$ cat src/rtl/boot_loader.sv
// Boot loader: streams a little-endian byte image (header N, N words, `BOOT_CHECKSUM_EN trailer) into IMEM, then releases cpu_ena.
// Registered IMEM write one cycle after a word's 4th byte; rx_ready drops permanently in DONE/ERROR.
module boot_loader #(
  parameter int ADDR_WIDTH = 10
) (
  input  logic        clk,
  input  logic        reset,
  input  logic [7:0]  rx_data,
  input  logic        rx_valid,
  output logic        rx_ready,
  output logic        imem_we,
  output logic [31:0] imem_waddr,
  output logic [31:0] imem_wdata,
  output logic        cpu_ena,
  output logic        boot_done,
  output logic        boot_error
);

  typedef enum logic [2:0] {
    HDR,
    DATA,
`ifdef BOOT_CHECKSUM_EN
    CSUM,
`endif
    DONE,
    ERROR
  } state_t;

  state_t      state;
  logic [1:0]  byte_idx;
  logic [23:0] wbuf;
  logic [31:0] nwords;
  logic [31:0] wcnt;
`ifdef BOOT_CHECKSUM_EN
  logic [31:0] xacc;
`endif

  logic        accept;
  logic        word_end;
  logic [31:0] word;
  logic [32:0] max_words;

  assign accept    = rx_valid & rx_ready;
  assign word_end  = accept && (byte_idx == 2'd3);
  assign word      = {rx_data, wbuf};
  assign max_words = 33'd1 << ADDR_WIDTH;

  always_ff @(posedge clk or negedge reset) begin
    if (!reset) begin
      state      <= HDR;
      byte_idx   <= 2'd0;
      wbuf       <= 24'd0;
      nwords     <= 32'd0;
      wcnt       <= 32'd0;
`ifdef BOOT_CHECKSUM_EN
      xacc       <= 32'd0;
`endif
      rx_ready   <= 1'b0;
      imem_we    <= 1'b0;
      imem_waddr <= 32'd0;
      imem_wdata <= 32'd0;
      cpu_ena    <= 1'b0;
      boot_done  <= 1'b0;
      boot_error <= 1'b0;
    end else begin
      imem_we  <= 1'b0;
      rx_ready <= (state != DONE) && (state != ERROR);
      // Enable follows DONE by one edge so the final write pulse has already completed.
      cpu_ena  <= (state == DONE);

      if (accept) begin
        byte_idx <= byte_idx + 2'd1;
        case (byte_idx)
          2'd0:    wbuf[7:0]   <= rx_data;
          2'd1:    wbuf[15:8]  <= rx_data;
          2'd2:    wbuf[23:16] <= rx_data;
          default: ;
        endcase
      end

      if (word_end) begin
        case (state)
          HDR: begin
            nwords <= word;
            if ({1'b0, word} > max_words) begin
              state      <= ERROR;
              boot_error <= 1'b1;
              rx_ready   <= 1'b0;
            end else if (word == 32'd0) begin
`ifdef BOOT_CHECKSUM_EN
              state <= CSUM;
`else
              state     <= DONE;
              boot_done <= 1'b1;
              rx_ready  <= 1'b0;
`endif
            end else begin
              state <= DATA;
            end
          end
          DATA: begin
            imem_we    <= 1'b1;
            imem_waddr <= wcnt << 2;
            imem_wdata <= word;
            wcnt       <= wcnt + 32'd1;
`ifdef BOOT_CHECKSUM_EN
            xacc <= xacc ^ word;
            if (wcnt + 32'd1 == nwords) state <= CSUM;
`else
            if (wcnt + 32'd1 == nwords) begin
              state     <= DONE;
              boot_done <= 1'b1;
              rx_ready  <= 1'b0;
            end
`endif
          end
`ifdef BOOT_CHECKSUM_EN
          CSUM: begin
            rx_ready <= 1'b0;
            if (word == xacc) begin
              state     <= DONE;
              boot_done <= 1'b1;
            end else begin
              state      <= ERROR;
              boot_error <= 1'b1;
            end
          end
`endif
          default: ;
        endcase
      end
    end
  end

endmodule

$ cat config.mk
export PLATFORM = asap7
export DESIGN_NAME = boot_loader
export DESIGN_NICKNAME = d
export VERILOG_FILES = /design/src/rtl/boot_loader.sv
export SDC_FILE = /design/constraint.sdc
export NUM_CORES = 1
export LEC_CHECK = 0
export BUFFER_PORTS_ARGS = -buffer_cell BUFx2_ASAP7_75t_R
export CAP_MARGIN = 20
export CORE_MARGIN = 1
export CORE_UTILIZATION = 50
export CORNER = TC
export DETAILED_ROUTE_END_ITERATION = 10
export PLACE_DENSITY = 0.71
export SYNTH_ARGS = -nofsm -noshare
export SYNTH_HDL_FRONTEND = slang
export SYNTH_SLANG_ARGS = --single-unit
export TNS_END_PERCENT = 20
$ cat constraint.sdc
# times in ps, capacitances in fF
create_clock -name clk -period 482 [get_ports clk]
set_input_delay 96.4 -clock clk [delete_from_list [all_inputs] [get_ports clk]]
set_output_delay 96.4 -clock clk [all_outputs]
set_load 2 [all_outputs]
==> out/qor.csv <==
metric;value;unit
finalCritPeriodShare;0.953;
clkSlewWorstSetupHoldPaths;16;ps
cellLeakagePower;124;nW
die_area;301;µm²
drive_gt1_frac;0.329;
rsz0062_at_grt;false;
busiest_layer;M2;
die_w;17.3;µm
drc_errors;0;
htreeDepth;4;
dr.pass1.iters;4;
gr-usage-all-layers;0.0936;
final_cell_mix;159 x DFFASRHQNx1, 159 x TIEHIx1, 88 x OA21x2;
grt_pass1_wl;3620;µm
post-cts-setup-buffers;0;
setup_tns;0;ps
p_per_area;4560;nW/µm²
crit_path_top_delay_cell;DFFASRHQNx1;
syn_to_final_growth;18.3;%
antennaDiodeCount;0;
fin_util;0.602;
fp.dieH;17.3;µm
drt-total-wl;2270;µm
worstSetupPathType;flop to flop;
ant_nets;0;
avgSynthCellArea;0.152;µm²
grt_pass1_vias;7121;
critPathRequiredTime;543;ps
worstSkewPairLatency;85;ps
synth_cell_types;31;
initial_core_util;0.509;
hold_class;input port to async pin;
relSlewSlack;0.143;
slew_viol_final;0;
detailed_place_hpwl;1640;µm
worstMarginPinSlew;274;ps
post_synth_inst_count;772;
path_max_fanout;8;
grtUsagem2;0.223;
grt_max_degree;78;
stdcell_area;139;µm²
io_buffer_count;77;
finalPower;0.635;mW
route.vias.total;7808;
maxCapViolCount;0;
syn_area;118;µm²
fin_skew;5.57;ps
coreArea;231;µm²
finalSetupViolCount;0;
io_pins;80;
cts-root-buf;BUFx4;
nNetsFinal;1033;
use_m4;0.0258;
place_congestion;0.577;
slowest_delay;75;ps
ys_warn_count;1;
end_kind;flop;
path_delay_family;simple AND/OR/NAND/NOR gates;
cp.arrival;520;ps
outcome;finished clean;
max_freq;2180;MHz
ir_drop;0.00216;V
grt_overflow;0;
synth_seq_cells;159;
clockBufferDepth;2;
final.min_clock_period;459;ps
rrSetupSlack;23;ps
cts_made_buffers;17;
seq_area_frac_synth;0.513;
drt-wirelength-per-cell;1.97;µm
clock-sinks;159;
startpoint_type;flop;
rows;56;
cts_resized;0;
cp.buffers_inverters;0;
crit_chain;OR3x1 -> OR5x1 -> OR4x1 -> AND3x1 -> OR3x1 -> OR5x1 -> OR4x1 -> AOI22x1;
cts_tree;built;
hold_viol_final;0;
viasPerCell;6.81;
drtIter0Drc;190;
dpl_cell_area;134;µm²
cts_hold_buf;0;
whs;24.3;ps
gr-usage-m3;0.190;
==> power breakdown <==
part	internal (mW)	total, mW	switching, mW
registers	0.274	0.277	0.00223
logic	0.00380	0.0242	0.0203
clock network	0.177	0.334	0.157
==> synth_stat cells <==
master,n,area [µm²]
AOI21x1,26,3.03
NAND2x1,87,7.61
INVx1,87,3.81
AO21x1,38,3.32
OA211x2,3,0.350
TIELOx1,1,0.0437
XOR2x2,26,4.17
NOR3x1,1,0.160
AOI221x1,1,0.204
OR3x1,31,2.71
AO221x1,1,0.146
BUFx2,41,2.99
OR2x2,8,0.700
DFFASRHQNx1,159,60.3
AOI211x1,2,0.350
OR4x1,23,2.35
NAND3x1,2,0.321
AND3x1,21,1.84
XNOR2x2,29,4.65
AND4x1,6,0.612
TIEHIx1,1,0.0437
OAI21x1,11,1.28
AND2x2,35,3.06
OR5x1,11,1.28
BUFx3,1,0.0875
OA21x2,88,8.98
AND5x1,2,0.233
AO22x2,1,0.146
NOR2x1,24,2.10
AOI22x1,2,0.292
BUFx6f,3,0.437
==> worst reg2reg max path, stage delays in order (launching register included) <==
cell and delay [ps]:
DFFASRHQNx1 75, OR3x1 57, OR5x1 74, OR4x1 58
AND3x1 26, OR3x1 26, OR5x1 42, OR4x1 55
AOI22x1 23
==> path summary, 6_finish.rpt <==
kind                       startpoint             end  depth (start not counted)
hold reg to reg             nwords[2]       nwords[2]                          1
hold / removal                  reset  imem_wdata[29]                          1
setup / recovery              wcnt[5]        state[1]                          8
max in group asynchronous       reset   imem_waddr[8]                          2
setup reg to reg              wcnt[5]        state[1]                          8
min in group clk           rx_data[7]         wbuf[7]                          2
==> kinds of logic (layout without fill, tap and decap cells) <==
family | after synthesis | count (layout) | share of synthesized area
buffers and inverters | 132 | 236 | 0.0622
other | 2 | 161 | 0.000744
XOR/XNOR | 55 | 55 | 0.0750
AND/OR/NAND/NOR | 251 | 251 | 0.195
AO/OA/AOI/OAI | 173 | 173 | 0.154
flip-flops | 159 | 159 | 0.513
==> flip-flops by register name, indices dropped and copies added (netlist names), 2 cells and up <==
name,flops
byte_idx,2
imem_waddr,30
imem_wdata,32
nwords,32
state,2
wbuf,24
wcnt,32
==> per-layer routing <==
metal  wire [µm]  part of all wire
M7             0                 0
M6             0                 0
M5            45             0.020
M4           210             0.093
M3          1140              0.50
M2           869              0.38
==> through the flow <==
step	worst slack, ps	std cells
6_report	22.8	1147
4_1_cts	24.7	1147
2_1_floorplan	22.2	931
5_1_grt	14.2	1147
3_3_place_gp	33.5	1115
3_5_place_dp	27.4	1115
==> layout make-up <==
type / instances / area [µm²]
Fill cell: 1230 / 92.0
Sequential cell: 159 / 60.3
Multi-Input combinational cell: 479 / 49.9
Timing Repair Buffer: 117 / 9.67
Tie cell: 161 / 7.04
Clock buffer: 21 / 3.92
Inverter: 87 / 3.83
Tap cell: 112 / 3.27
Clock inverter: 11 / 1.18
(Power assumes the default switching activity.)
